[config.mk]
export PLATFORM = asap7
export DESIGN_NAME = cva6_ras_cbuf
export DESIGN_NICKNAME = d
export VERILOG_FILES = /design/src/rtl/ras_pkg.sv /design/src/rtl/ras_ckpt_file.sv /design/src/rtl/cva6_ras_cbuf.sv
export SDC_FILE = /design/constraint.sdc
export NUM_CORES = 1
export LEC_CHECK = 0
export ABC_AREA = 1
export BUFFER_PORTS_ARGS = -buffer_cell BUFx4_ASAP7_75t_R
export CAP_MARGIN = 20
export CORE_MARGIN = 1.2
export CORE_UTILIZATION = 50
export CORNER = TC
export DETAILED_ROUTE_END_ITERATION = 16
export PLACE_DENSITY = 0.78
export SLEW_MARGIN = 20
export SYNTH_ARGS = -nofsm -noshare
export SYNTH_HDL_FRONTEND = slang
export SYNTH_SLANG_ARGS = --single-unit
[constraint.sdc]
# times in ps, capacitances in fF
create_clock -name clk_i -period 881 [get_ports clk_i]
set_clock_uncertainty 15 [all_clocks]
set_input_delay 88.1 -clock clk_i [delete_from_list [all_inputs] [get_ports clk_i]]
set_output_delay 88.1 -clock clk_i [all_outputs]
set_load 10 [all_outputs]
[src/rtl/ras_pkg.sv]
// rtl/ras_pkg.sv - shared types and constants for the CVA6 return-address stack
package ras_pkg;

   typedef enum logic [1:0] {
      RAS_NOP,
      RAS_PUSH,
      RAS_POP,
      RAS_REPL
   } ras_op_e;

   localparam int unsigned RAS_MIN_DEPTH = 2;

   function automatic ras_op_e ras_decode(input logic push, input logic pop);
      ras_op_e op;
      case ({push, pop})
         2'b10:   op = RAS_PUSH;
         2'b01:   op = RAS_POP;
         2'b11:   op = RAS_REPL;
         default: op = RAS_NOP;
      endcase
      return op;
   endfunction

endpackage

[src/rtl/ras_ckpt_file.sv]
// rtl/ras_ckpt_file.sv - checkpoint slots {ptr, count, top} with valid bits and flush-clear
module ras_ckpt_file #(
   parameter int unsigned NR_CKPT = 4,
   parameter int unsigned IDX_W   = 2,
   parameter int unsigned PTR_W   = 2,
   parameter int unsigned CNT_W   = 3,
   parameter int unsigned VLEN    = 64
) (
   input  logic             clk_i,
   input  logic             rst_ni,
   input  logic             flush_i,
   input  logic             save_i,
   input  logic             restore_i,
   input  logic [IDX_W-1:0] idx_i,
   input  logic [PTR_W-1:0] save_ptr_i,
   input  logic [CNT_W-1:0] save_cnt_i,
   input  logic [VLEN-1:0]  save_top_i,
   output logic             rd_valid_o,
   output logic [PTR_W-1:0] rd_ptr_o,
   output logic [CNT_W-1:0] rd_cnt_o,
   output logic [VLEN-1:0]  rd_top_o
);

   typedef struct packed {
      logic [PTR_W-1:0] ptr;
      logic [CNT_W-1:0] cnt;
      logic [VLEN-1:0]  top;
   } slot_t;

   slot_t              r_slot [NR_CKPT];
   logic [NR_CKPT-1:0] r_valid;
   logic               w_idx_ok;
   logic               w_we;
   slot_t              w_rd;

   // Index encodings past NR_CKPT name no slot and read back as invalid.
   if ((1 << IDX_W) > NR_CKPT) begin : g_idx_chk
      assign w_idx_ok = (int'(idx_i) < int'(NR_CKPT));
   end else begin : g_idx_all
      assign w_idx_ok = 1'b1;
   end

   assign w_we       = save_i & ~restore_i & ~flush_i & w_idx_ok;
   assign w_rd       = r_slot[idx_i];
   assign rd_valid_o = w_idx_ok & r_valid[idx_i];
   assign rd_ptr_o   = w_rd.ptr;
   assign rd_cnt_o   = w_rd.cnt;
   assign rd_top_o   = w_rd.top;

   always_ff @(posedge clk_i or negedge rst_ni) begin
      if (!rst_ni) begin
         r_valid <= '0;
         for (int i = 0; i < int'(NR_CKPT); i++) r_slot[i] <= '0;
      end else if (flush_i) begin
         r_valid <= '0;
      end else if (w_we) begin
         r_valid[idx_i] <= 1'b1;
         r_slot[idx_i]  <= '{ptr: save_ptr_i, cnt: save_cnt_i, top: save_top_i};
      end
   end

endmodule

[src/rtl/cva6_ras_cbuf.sv]
// rtl/cva6_ras_cbuf.sv - circular return-address stack with wrap-on-overflow and flush
// Checkpoint save/restore is built only when CVA6_RAS_CKPT_EN is defined.
module cva6_ras_cbuf
   import ras_pkg::*;
#(
   parameter  int unsigned DEPTH   = 4,
   parameter  int unsigned VLEN    = 64,
   parameter  int unsigned NR_CKPT = 4,
   localparam int unsigned PTR_W   = $clog2(DEPTH),
   localparam int unsigned CNT_W   = $clog2(DEPTH + 1),
   localparam int unsigned IDX_W   = (NR_CKPT > 1) ? $clog2(NR_CKPT) : 1
) (
   input  logic             clk_i,
   input  logic             rst_ni,
   input  logic             flush_i,
   input  logic             push_i,
   input  logic             pop_i,
   input  logic [VLEN-1:0]  data_i,
   output logic [VLEN-1:0]  data_o,
   output logic             valid_o,
   output logic             overflow_o,
   input  logic             ckpt_save_i,
   input  logic             ckpt_restore_i,
   input  logic [IDX_W-1:0] ckpt_idx_i
);

   if (DEPTH < RAS_MIN_DEPTH) begin : g_depth_chk
      $error("cva6_ras_cbuf: DEPTH must be at least RAS_MIN_DEPTH");
   end

   localparam logic [PTR_W-1:0] PTR_LAST = PTR_W'(DEPTH - 1);
   localparam logic [CNT_W-1:0] CNT_MAX  = CNT_W'(DEPTH);

   logic [VLEN-1:0]  r_stack [DEPTH];
   logic [PTR_W-1:0] r_ptr;
   logic [CNT_W-1:0] r_cnt;
   logic             r_ovf;

   ras_op_e          w_op;
   logic [PTR_W-1:0] w_ptr_inc, w_ptr_dec, w_ptr_n, w_waddr;
   logic [CNT_W-1:0] w_cnt_n;
   logic [VLEN-1:0]  w_wdata;
   logic             w_we, w_ovf_n;
   logic             w_restore, w_rst_valid;
   logic [PTR_W-1:0] w_rst_ptr;
   logic [CNT_W-1:0] w_rst_cnt;
   logic [VLEN-1:0]  w_rst_top;

`ifdef CVA6_RAS_CKPT_EN
   assign w_restore = ckpt_restore_i;

   ras_ckpt_file #(
      .NR_CKPT (NR_CKPT),
      .IDX_W   (IDX_W),
      .PTR_W   (PTR_W),
      .CNT_W   (CNT_W),
      .VLEN    (VLEN)
   ) u_ckpt (
      .clk_i      (clk_i),
      .rst_ni     (rst_ni),
      .flush_i    (flush_i),
      .save_i     (ckpt_save_i),
      .restore_i  (ckpt_restore_i),
      .idx_i      (ckpt_idx_i),
      .save_ptr_i (r_ptr),
      .save_cnt_i (r_cnt),
      .save_top_i (r_stack[r_ptr]),
      .rd_valid_o (w_rst_valid),
      .rd_ptr_o   (w_rst_ptr),
      .rd_cnt_o   (w_rst_cnt),
      .rd_top_o   (w_rst_top)
   );
`else
   logic w_unused_ckpt;
   assign w_unused_ckpt = ^{ckpt_save_i, ckpt_restore_i, ckpt_idx_i};
   assign w_restore     = 1'b0;
   assign w_rst_valid   = 1'b0;
   assign w_rst_ptr     = '0;
   assign w_rst_cnt     = '0;
   assign w_rst_top     = '0;
`endif

   assign w_op      = ras_decode(push_i, pop_i);
   assign w_ptr_inc = (r_ptr == PTR_LAST) ? '0 : r_ptr + 1'b1;
   assign w_ptr_dec = (r_ptr == '0) ? PTR_LAST : r_ptr - 1'b1;

   always_comb begin
      w_ptr_n = r_ptr;
      w_cnt_n = r_cnt;
      w_we    = 1'b0;
      w_waddr = r_ptr;
      w_wdata = data_i;
      w_ovf_n = 1'b0;
      if (flush_i) begin
         w_ptr_n = '0;
         w_cnt_n = '0;
      end else if (w_restore) begin
         // An unsaved slot restores to an empty stack.
         if (w_rst_valid) begin
            w_ptr_n = w_rst_ptr;
            w_cnt_n = w_rst_cnt;
            w_we    = 1'b1;
            w_waddr = w_rst_ptr;
            w_wdata = w_rst_top;
         end else begin
            w_ptr_n = '0;
            w_cnt_n = '0;
         end
      end else begin
         case (w_op)
            RAS_PUSH: begin
               w_ptr_n = w_ptr_inc;
               w_we    = 1'b1;
               w_waddr = w_ptr_inc;
               w_ovf_n = (r_cnt == CNT_MAX);
               w_cnt_n = (r_cnt == CNT_MAX) ? r_cnt : r_cnt + 1'b1;
            end
            RAS_POP: begin
               if (r_cnt != '0) begin
                  w_ptr_n = w_ptr_dec;
                  w_cnt_n = r_cnt - 1'b1;
               end
            end
            RAS_REPL: begin
               w_we = 1'b1;
               if (r_cnt == '0) w_cnt_n = CNT_W'(1);
            end
            default: ;
         endcase
      end
   end

   always_ff @(posedge clk_i or negedge rst_ni) begin
      if (!rst_ni) begin
         r_ptr <= '0;
         r_cnt <= '0;
         r_ovf <= 1'b0;
         for (int i = 0; i < int'(DEPTH); i++) r_stack[i] <= '0;
      end else begin
         r_ptr <= w_ptr_n;
         r_cnt <= w_cnt_n;
         r_ovf <= w_ovf_n;
         if (w_we) r_stack[w_waddr] <= w_wdata;
      end
   end

   assign valid_o    = (r_cnt != '0);
   assign data_o     = valid_o ? r_stack[r_ptr] : '0;
   assign overflow_o = r_ovf;

endmodule

## Word level (Yosys, flattened, before mapping)

Index checks and enable logic that the tools add are counted.

| word-level totals | value |
|---|---|
| bits in registers | 262 |
| input port bits | 73 |
| output and inout port bits | 66 |
| word-level logic and storage cells | 60 |

| cells by class | value |
|---|---|
| equal/unequal tests | 11 |
| order comparisons | 3 |
| bitwise gates (word level) | 2 |
| $add $sub $neg | 4 |
| mux-type cells | 24 |
| reductions and logical operators | 9 |

Operators by type and width:

| kind | count |
|---|---|
| bitwise mux 256 bit | 1 |
| 2-to-1 mux 64 bit | 4 |
| binary-select mux 64 bit (select 2 bit) | 1 |
| demux 64 bit (select 2 bit) | 1 |
| 2-to-1 mux 2 bit | 6 |
| 2-to-1 mux 3 bit | 4 |
| == test 2 bit, second input constant | 5 |
| != test 3 bit, second input constant | 3 |
| case mux 3 bit (3 select lines) | 1 |
| >= comparator 3 bit, second input constant | 2 |
| NOT 2 -> 3 bit | 2 |
| case mux 2 bit (3 select lines) | 1 |
| nonzero test 3 bit | 2 |
| == test 2 x 1 -> 1 bit, second input constant | 2 |
| 2-to-1 mux 1 bit | 4 |
| case mux 2 bit (2 select lines) | 1 |
| AND reduction 4 bit | 1 |
| nonzero test 4 bit | 1 |
| adder 3 x 1 -> 3 bit, second input constant | 1 |
| == test 3 bit, second input constant | 1 |
| zero test 3 bit | 1 |
| < comparator 3 x 1 -> 1 bit, second input constant | 1 |
| subtractor 3 x 1 -> 3 bit, second input constant | 1 |
| adder 2 x 1 -> 2 bit, second input constant | 1 |
| other kinds (5) | 5 |

## Longest topological paths before layout

Gate-level depths: netlist (run 1).

| logic depth | value |
|---|---|
| depth after elaboration | 11 |
| mapped depth | 9 |
| mapped depth without buffers | 7 |

## Worst setup path after synthesis (run 1)

OpenSTA, ideal clock, no wires.

| path | value |
|---|---|
| path kind | reg2out |
| from | register r_cnt[0] |
| to | output port data_o[0] |
| path buffers | 2 |
| slack | 496.2 ps |
| cell stages (with the launch flop) | 6 |
| arrival time | 281.7 ps |
| data required time | 777.9 ps |
| path through | DFFASRHQNx1 > NAND2x1 > NOR2x1 > BUFx2 > BUFx2 > AOI21x1 |

| on the way | value |
|---|---|
| longest elaborated chain between the ends | 2 |

Ends and longest elaborated chain:

| item | RTL line | text |
|---|---|---|
| start, declared | cva6_ras_cbuf.sv:36 | `logic [CNT_W-1:0] r_cnt;` |
| start signal, assigned | cva6_ras_cbuf.sv:141 | `r_cnt <= w_cnt_n;` |
| nonzero test 3 bit | cva6_ras_cbuf.sv:147 | `assign valid_o = (r_cnt != '0);` |
| 2-to-1 mux 64 bit | cva6_ras_cbuf.sv:148 | `assign data_o = valid_o ? r_stack[r_ptr] : '0;` |
| end, declared | cva6_ras_cbuf.sv:19 | `output logic [VLEN-1:0] data_o,` |

Every way passes these cells.

## Worst setup path after layout (run 1)

| path | value |
|---|---|
| from | register r_ptr[0] |
| to | register r_stack[156] (netlist name) |

| on the way | value |
|---|---|
| longest elaborated chain between the ends | 10 |
| elaborated cells between the ends (all ways) | 12 |
| those cells by class | 1 x add/sub; 2 x order compare; 1 x eq/ne; 6 x mux; 1 x bitwise; 1 x reduce/logical |

Ends and longest elaborated chain:

| item | RTL line | text |
|---|---|---|
| start, declared | cva6_ras_cbuf.sv:35 | `logic [PTR_W-1:0] r_ptr;` |
| start signal, assigned | cva6_ras_cbuf.sv:140 | `r_ptr <= w_ptr_n;` |
| adder 2 x 1 -> 2 bit or == test 2 bit (tied branches) | cva6_ras_cbuf.sv:84 | `assign w_ptr_inc = (r_ptr == PTR_LAST) ? '0 : r_ptr + 1'b1;` |
| 2-to-1 mux 2 bit | cva6_ras_cbuf.sv:84 |  |
| 2-to-1 mux 2 bit | cva6_ras_cbuf.sv:110 | `case (w_op)` |
| 2-to-1 mux 2 bit * | cva6_ras_cbuf.sv:94 | `if (flush_i) begin` |
| NOT 2 -> 3 bit (implied by the code) * | cva6_ras_cbuf.sv:143 | `if (w_we) r_stack[w_waddr] <= w_wdata;` |
| >= comparator 3 bit (implied by the code) or < comparator 3 x 1 -> 1 bit (tied branches) | cva6_ras_cbuf.sv:143 |  |
| logical AND 1 bit (implied by the code) | cva6_ras_cbuf.sv:143 |  |
| 2-to-1 mux 64 bit (implied by the code) | cva6_ras_cbuf.sv:143 |  |
| demux 64 bit (select 2 bit) * | cva6_ras_cbuf.sv:143 |  |
| bitwise mux 256 bit * | cva6_ras_cbuf.sv:143 |  |
| end signal, assigned by index | cva6_ras_cbuf.sv:143 |  |
| end, declared | cva6_ras_cbuf.sv:34 | `logic [VLEN-1:0] r_stack [DEPTH];` |

Every way passes the cells marked *; elsewhere a longest branch is shown, timed or not.
A chain may end at the register's enable or synchronous reset.

==> impl_results.md, run 1 <==
- RR Startpoint: r_ptr[0]
- Post-synth top cells: OAI21x1 (274), NAND2x1 (271), INVx1 (268)
- Synth warnings: 1
- Worst-path clk slew: 16 ps
- ANT cells: 0
- Ranking of synthesized cells by area: DFFASRHQNx1 (38%), NAND3x1 (16%), OAI21x1 (12%), NAND2x1 (9.0%), AO21x1 (8.6%)
- # hold bufs at CTS: 0
- FMAX: 1700 MHz
- Largest net degree at the start of global routing: 135
- # DRC: 0
- Mapped cell area: 264 sq um
- Port bufs: 134
- Post-DP Area: 275 sq um
- GRT Residual Overflow: 0
- Min cycle time layout: 589 ps
- RePlAce Congestion: 0.532
- Clock Sinks: 262
- Pint: 1160 uW
- Final ANT Viol Nets: 0
- CTS root buf: BUFx8
- Share of cells above drive strength 1: 9.46%
- Critical path type: reg2reg
- Crit path launch type: flop
- Setup violators final: 0
- Sw Ratio: 47.1%
- WL/cell: 2.27 um
- Setup crit end kind: flop
- Post-Synthesis Cells: 1912
- Area Overhead vs Synth: 7.49%
- Hold Slack: -1.25 ps
- Initial core utilization: 50.8%
- Violated checks: negative hold slack, max-slew violations
- Initial DRC Count: 308
- Overall routed net length: 5.22 mm
- Min-Delay Path Class: in2async
- Placement Rows: 84
- Max VDD drop: 4130 uV
- Die height: 25.4 um
- Clock share of power: 12.9%
- GRT Util Overall: 9.77%
- Fin crit share: 66.8%
- Design area: 284 sq um
- Clock Latency Late Sink: 87 ps
- Ys async rst share: 100%
- Die ar.: 643 sq um
- H-tree depth: 1
- HPWL after DPL: 2.88 mm
- Leading area contributor after synthesis: DFFASRHQNx1
- Sequential share of power: 31.1%
- Data arrival, critical path: 637 ps
- Status: finished with violations
- Leak: 0.175 uW
- Final core occ: 54.6%
- DRT Pass-1 Iters: 4
- Post-CTS setup buffers: 0
- Final Max Tran Viols: 28
- Clock buffer depth: 3
- Req. time, crit path: 930 ps
- Slew margin rel.: -13.0%
- Routed vias: 17300
- Post-synth top flop: DFFASRHQNx1
- Worst-path fanout max: 134
- Comb power frac: 56.0%
- Core ar.: 519 sq um
- Post-synthesis sequential area ratio: 37.7%
- CTS tree: built
- Cell Pwr Density: 7750 mW/mm^2
- Synth unique cells: 27
- Worst slew pin tran: 362 ps
- CTS Buf Count: 17
- Die X-Extent: 25.4 um
- NumNets Final: 2199
- MaxCap Viol Count: 0
- # resized after CTS: 0
- RSZ-0062 raised after global routing: false
- Vias in the first global route: 16600
- TNS Setup: 0 ps
- Top-count cell post-synth: OAI21x1
- Hold Vio Cnt, Final: 1
- CP Launch Point: r_ptr[0]
- IO Count: 139
- Avg Cell Area, Syn: 0.138 sq um
- Vias per inst: 7.52
- First-pass GRT wire length: 8.37 mm
- NetSw: 1030 uW
- Synth top area share: 37.7%
- Register-to-Register Path Depth: 6
- Synthesized flop and latch total: 262
-- path summary, 6_finish.rpt --
check / end / slack (ps)
max: r_stack[156] / 292
min: r_stack[92] / -1
max reg2reg: r_stack[156] / 292
min reg2reg: r_stack[153] / 52
max in group asynchronous: r_stack[250] / 650
min in group clk_i: r_stack[243] / 19
-- sequential cells by signal, indices dropped and copies added, names as in the netlist --
register    cells
overflow_o      1
r_cnt           3
r_ptr           2
r_stack       256
-- power by group through the flow --
stage / Clock (uW) / Sequential [uW] / Combinational, uW
global route: 296 / 695 / 1290
CTS: 285 / 685 / 1210
detailed placement: 0 / 693 / 1210
global placement: 0 / 688 / 1190
finish: 284 / 684 / 1230
floorplan: 0 / 679 / 1120
-- cell usage in the layout, fill, tap and decap left out, types with 2 or more instances in the layout --
cell type,synthesis,routed
TIEHIx1,1,262
AO21x1,258,258
INVx3,1,3
BUFx10,0,10
NAND3x1,259,259
DFFASRHQNx1,262,262
BUFx3,37,7
BUFx6f,18,10
BUFx4,3,133
NOR2x2,2,2
OAI21x1,274,274
BUFx8,0,5
BUFx24,0,4
NOR3x1,2,2
INVx4,1,5
NAND2x1,271,271
NOR2x1,7,7
INVx1,268,267
AOI21x1,70,70
BUFx16f,0,14
-- layout make-up --
cell class | count | area (sq um)
Clock buffer | 23 | 6.08
Clock inverter | 6 | 0.816
Fill cell | 2538 | 236
Inverter | 272 | 12.1
Multi-Input combinational cell | 1150 | 130
Sequential cell | 262 | 99.3
Tap cell | 168 | 4.90
Tie cell | 262 | 11.5
Timing Repair Buffer | 161 | 18.8
-- through the flow --
step / instances / power [uW] / setup slack (ps)
global placement: 2270 / 1880 / 349
detailed placement: 2270 / 1900 / 330
CTS: 2299 / 2180 / 309
floorplan: 2173 / 1800 / 496
finish: 2304 / 2200 / 292
global route: 2304 / 2280 / 291
-- logic make-up (layout without fill, tap and decap cells) --
| logic type | count (synthesis) | in the layout | share of synthesized area (%) |
|---|---|---|---|
| other cells | 1 | 262 | 0.0166 |
| flops | 262 | 262 | 37.7 |
| xor+xnor | 2 | 2 | 0.122 |
| buf+inv | 499 | 462 | 13.0 |
| simple gates | 544 | 544 | 25.3 |
| compound gates | 604 | 604 | 23.9 |
-- worst max-delay path: stages (launching register included) --
cell	delay, ps
DFFASRHQNx1	73
BUFx6f	88
XNOR2x2	61
OAI21x1	85
BUFx10	71
OAI21x1	32
NAND2x1	24
-- per-layer routing --
layer	vias up	wire length (um)	part of all wire (%)	global-route usage, %
M1	6278	-	-	-
M2	9844	1820	35	22.9
M3	1086	2700	52	20.9
M4	122	562	11	1.78
M5	2	140	2.7	1.86
M6	0	0	0	0
M7	-	0	0	0
No activity file was read; power rests on OpenSTA's default activity.
==> inputs of run 2 (changes only) <==
ABC_AREA = 0   (was 1)
PLACE_DENSITY = 0.79   (was 0.78)
clock period = 560 ps   (was 881 ps; I/O delays follow)
==> run 2 against run 1 <==
The run now ends clean. Utilization rose by 6.2 points. Critical path depth did not move. Power fell by 7.1%. Design area fell by 12%. Cell count fell by 11%. Synthesized cell count fell by 27%. Combinational power fell by 46%. Area after synthesis fell by 21%. Critical path type is now reg2out. Largest cell class is now flip-flops and latches.
==> impl_results.md, run 2 <==
- Initial core utilization: 50.7%
- Post-CTS setup buffers: 0
- Ranking of synthesized cells by area: DFFASRHQNx1 (48%), AO21x1 (8.1%), NOR2x1 (8.1%), OA211x2 (7.3%), AO211x2 (7.1%)
- Data arrival, critical path: 410 ps
- H-tree depth: 2
- Hold Vio Cnt, Final: 0
- FMAX: 2080 MHz
- GRT Residual Overflow: 0
- Register bank with the most flops: r_stack
- Crit path launch type: flop
- IO Count: 139
- Synthesized flop and latch total: 262
- Mapped cell area: 209 sq um
- Synth unique cells: 29
- TNS Setup: 0 ps
- Port bufs: 134
- Worst hold start: data_i[16]
- Synth warnings: 1
- CP Launch Point: r_ptr[0]
- Largest net degree at the start of global routing: 141
- Vias per inst: 7.26
- Clock Sinks: 262
- Slew margin rel.: 40.6%
- Clock Latency Late Sink: 94 ps
- CTS Buf Count: 34
- Max VDD drop: 2660 uV
- Leak: 0.174 uW
- WHS Endpoint: r_stack[80]
- Synth top area share: 47.5%
- MaxCap Viol Count: 0
- Hold path depth: 4
- RR Startpoint: r_ptr[1]
- ANT cells: 0
- WL/cell: 2.22 um
- Status: complete, no violations
- Overall routed net length: 4.55 mm
- HPWL after DPL: 2.52 mm
- CTS root buf: BUFx4
- Core ar.: 412 sq um
- Avg Cell Area, Syn: 0.150 sq um
- RePlAce Congestion: 0.538
- Share of cells above drive strength 1: 36.7%
- NumNets Final: 1953
- Die height: 22.8 um
- Setup violators final: 0
- Top-count cell post-synth: DFFASRHQNx1
- Clock buffer depth: 3
- Post-synth top flop: DFFASRHQNx1
- Post-Synthesis Cells: 1395
- Most frequent cells in the layout: DFFASRHQNx1 (262), TIEHIx1 (262), AO21x1 (194)
- Leading area contributor after synthesis: DFFASRHQNx1
- Placement Rows: 75
- Registers with the most flip-flops: r_stack x256, r_cnt x3, r_ptr x2
- Vias in the first global route: 13400
- Post-synthesis sequential area ratio: 47.5%
- Post-synth top cells: DFFASRHQNx1 (262), AO21x1 (194), NOR2x1 (193)
- FF-to-FF End: r_stack[227]
- GRT Util Overall: 10.3%
- # DRC: 0
- Setup crit end kind: output pin
- CTS tree: built
- Req. time, crit path: 489 ps
- R2R Setup Slk: 131 ps
- Min-Delay Path Class: in2reg
- Worst slew pin tran: 190 ps
- Routed vias: 14900
- Worst-path clk slew: 16 ps
- Ys async rst share: 100%
- Max reg flops: 256
- Register-to-Register Path Depth: 6
- Final Max Tran Viols: 0
- Fin crit share: 85.9%
- Final ANT Viol Nets: 0
- Cell Pwr Density: 8160 mW/mm^2
- DRT Pass-1 Iters: 4
- Worst-path fanout max: 52
- Critical path type: reg2out
- Die X-Extent: 22.8 um
- First-pass GRT wire length: 7.16 mm
- Area Overhead vs Synth: 19.8%
- RSZ-0062 raised after global routing: false
- Die ar.: 522 sq um
- Min cycle time layout: 481 ps
- Final core occ: 60.7%
- Initial DRC Count: 307
## run 2: changes by cell type in the layout (fill, tap and decap cells not counted), moves of 141 or more
cell | before | now
OAI21x1 | 274 | 2
BUFx2 | 1 | 161
NAND2x1 | 271 | 130
NOR2x1 | 7 | 193
NAND3x1 | 259 | 1
## run 2: worst max-delay path by stage
stage,endpoint,slack [ps]
final,data_o[39],79
after global routing,data_o[23],63
after CTS,data_o[14],76
after detailed placement,r_stack[218],139
after global placement,r_stack[218],142
after floorplan,data_o[0],237
## run 2: final cells by class
cell class                 instances  area [sq um]
clock buffer                      55          8.06
clock inverter                     2         0.175
fill                            2068           162
inverter                         139          6.14
multi-input combinational        871          92.1
sequential                       262          99.3
tap                              150          4.37
tie                              262          11.5
timing repair buffer             310          28.8
## run 2: power breakdown
group	total (uW)	switching (uW)	internal, uW
Sequential	908	128	780
Combinational	670	322	348
Clock	465	197	268
## run 2: metal layers
layer / track usage (%) / routed length, um
M2: 25.3 / 1650
M3: 20.6 / 2210
M4: 2.63 / 586
M5: 1.86 / 109
M6: 0 / 0
M7: 0 / 0
## run 2: critical path, cell delays in order, from the launching register on
cell and delay, ps:
DFFASRHQNx1 74, INVx4 60, BUFx6f 56, NAND2x1 14
OA211x2 36, OA21x2 26, BUFx4 36
## run 2: kinds of logic after synthesis
group / count (synthesis) / share of synthesized area, %
XOR/XNOR: 2 / 0.160
AND/OR/NAND/NOR: 344 / 14.6
flip-flops: 262 / 47.5
AO/OA/AOI/OAI: 525 / 29.3
other: 1 / 0.0209
buffers and inverters: 261 / 8.42
## run 2: repair_timing
| action | 4_1_cts | 5_1_grt |
|---|---|---|
| resized for setup | 0 | 0 |
| hold endpoints to repair | 358 | 22 |
| endpoints found under the setup margin | 0 | 0 |
| hold buffers | 134 | 15 |
## run 2: through the flow
| step | hold slack [ps] | total power (uW) | worst slack (ps) | instances | cell area, sq um |
|---|---|---|---|---|---|
| floorplan | 19.8 | 1460 | 237 | 1656 | 220 |
| global placement | 42.0 | 1550 | 142 | 1842 | 230 |
| detailed placement | 42.7 | 1560 | 139 | 1842 | 230 |
| CTS | 1.35 | 2040 | 76.5 | 2033 | 248 |
| global route | 0.0988 | 2110 | 62.8 | 2051 | 250 |
| finish | 5.85 | 2040 | 79.2 | 2051 | 250 |
==> inputs of run 3 (changes only) <==
BUFFER_PORTS_ARGS = default   (was -buffer_cell BUFx4_ASAP7_75t_R)
CELL_PAD_IN_SITES_DETAIL_PLACEMENT = 2   (was default)
CELL_PAD_IN_SITES_GLOBAL_PLACEMENT = 2   (was default)
CORE_UTILIZATION = 44   (was 50)
CTS_CLUSTER_SIZE = 12   (was default)
DONT_BUFFER_PORTS = 1   (was default)
PLACE_DENSITY = 0.9   (was 0.79)
==> run 3 against run 2 <==
Hold slack lost 3.1 ps. Worst setup slack lost 26 ps. Sequential share of layout area grew 0.19 points. Combinational power grew 8.4%. Cell count grew 0.63%. Largest power group unchanged.
==> impl_results.md, run 3 (synthesis gave the netlist of run 2 again) <==
- Max reg flops: 256
- Initial DRC Count: 343
- IO Count: 139
- Sequential share of power: 42.8%
- Overall routed net length: 6.55 mm
- MaxCap Viol Count: 0
- Share of cells above drive strength 1: 36.8%
- Pre-CTS setup slack: 158 ps
- Req. time, crit path: 489 ps
- Clock Sinks: 262
- Critical path type: reg2out
- Core ar.: 469 sq um
- Vias in the first global route: 15500
- Setup violators final: 0
- Min-Delay Path Class: in2reg
- GRT Util Overall: 12.8%
- Worst slew pin tran: 254 ps
- Max VDD drop: 3920 uV
- Post-CTS setup buffers: 0
- TNS Setup: 0 ps
- RSZ-0062 raised after global routing: false
- Initial core utilization: 44.6%
- Crit path launch type: flop
- Leak: 0.169 uW
- Placement Rows: 80
- Post-DP Area: 217 sq um
- Port bufs: 0
- RePlAce Congestion: 0.539
- Min cycle time layout: 506 ps
- Worst-path clk slew: 13 ps
- Routed vias: 16000
- Die X-Extent: 24.2 um
- WHS Endpoint: r_stack[94]
- CTS tree: built
- Hold path depth: 4
- First-pass GRT wire length: 9.56 mm
- Hold Vio Cnt, Final: 0
- CTS root buf: BUFx8
- Commonest non-fill, non-tap cell in the layout: BUFx2
- ANT cells: 0
- Register-to-Register Path Depth: 7
- Clock buffer depth: 3
- Setup crit end kind: output pin
- Slew margin rel.: 20.7%
- Final Max Tran Viols: 0
- Data arrival, critical path: 435 ps
- R2R Setup Slk: 97 ps
- Clock Latency Late Sink: 95 ps
- WL/cell: 3.17 um
- Final ANT Viol Nets: 0
- Status: complete, no violations
- Comb power frac: 33.5%
- Most frequent cells in the layout: BUFx2 (314), DFFASRHQNx1 (262), TIEHIx1 (262)
- CTS Buf Count: 25
- # DRC: 0
- Largest net degree at the start of global routing: 263
- Register bank with the most flops: r_stack
- Worst hold start: data_i[30]
- Pint: 1430 uW
- NetSw: 733 uW
- Die height: 24.2 um
- Die ar.: 585 sq um
- DRT Pass-1 Iters: 4
- Clock share of power: 23.7%
- Design area: 249 sq um
- Vias per inst: 7.76
- FMAX: 1980 MHz
- RR Startpoint: r_ptr[1]
- NumNets Final: 1977
- Sw Ratio: 33.8%
- Worst-path fanout max: 70
- FF-to-FF End: r_stack[252]
- Fin crit share: 90.4%
- Fin worst setup slack: 53.7 ps
- H-tree depth: 1
- GRT Residual Overflow: 0
- HPWL after DPL: 2.85 mm
- Area Overhead vs Synth: 19.2%
- Registers with the most flip-flops: r_stack x256, r_cnt x3, r_ptr x2
- Cell Pwr Density: 8690 mW/mm^2
## run 3: cell count changes in the layout (fill, tap and decap cells not counted), sizes merged
| cell | delta |
|---|---|
| INV | -1 |
| BUF | +4 |
## run 3: what timing repair did
action	4_1_cts	5_1_grt
endpoints found under the setup margin	0	0
hold endpoints to repair	524	38
hold buffers	307	8
## run 3: worst max-delay path, stage by stage (launching register included)
cell	delay, ps
DFFASRHQNx1	89
INVx4	19
BUFx6f	32
NAND2x1	47
OA211x2	34
OA21x2	44
## run 3: how the worst max path moves through the flow
stage / start / to / cells past startpoint
3_5_place_dp: r_ptr[1] / r_stack[204] / 6
5_1_grt: r_ptr[0] / data_o[49] / 3
4_1_cts: r_ptr[1] / data_o[49] / 4
3_3_place_gp: r_ptr[1] / r_stack[250] / 6
6_report: r_ptr[0] / data_o[15] / 5
2_1_floorplan: r_ptr[0] / data_o[0] / 6
## run 3: cell type report
| cell class | count | area (sq um) |
|---|---|---|
| sequential | 262 | 99.3 |
| clock inverter | 1 | 0.146 |
| tap | 160 | 4.67 |
| tie | 262 | 11.5 |
| timing repair buffer | 343 | 27.7 |
| multi-input combinational | 871 | 92.1 |
| fill | 2985 | 220 |
| clock buffer | 26 | 7.76 |
| inverter | 139 | 6.14 |
## run 3: power by group through the flow
| stage | registers, uW | logic (uW) | clock network, uW |
|---|---|---|---|
| floorplan | 905 | 555 | 0 |
| global placement | 916 | 576 | 0 |
| detailed placement | 923 | 589 | 0 |
| CTS | 916 | 687 | 508 |
| global route | 935 | 754 | 532 |
| finish | 927 | 726 | 513 |
## run 3: per-stage QoR
| stage | instances | hold slack [ps] | utilization [%] | total power [uW] |
|---|---|---|---|---|
| after detailed placement | 1718 | 27.0 | 46.2 | 1510 |
| after CTS | 2052 | 0.0435 | 52.7 | 2110 |
| after global routing | 2064 | 0.0959 | 53.2 | 2220 |
| after global placement | 1718 | 27.1 | 46.2 | 1490 |
| final | 2064 | 2.79 | 53.2 | 2170 |
| after floorplan | 1656 | 19.8 | - | 1460 |
## run 3: layer usage
layer,GRT usage (%),wire [um]
M5,1.94,140
M7,0,0
M6,0,0
M3,30.2,3690
M2,27.4,2190
M4,2.26,526
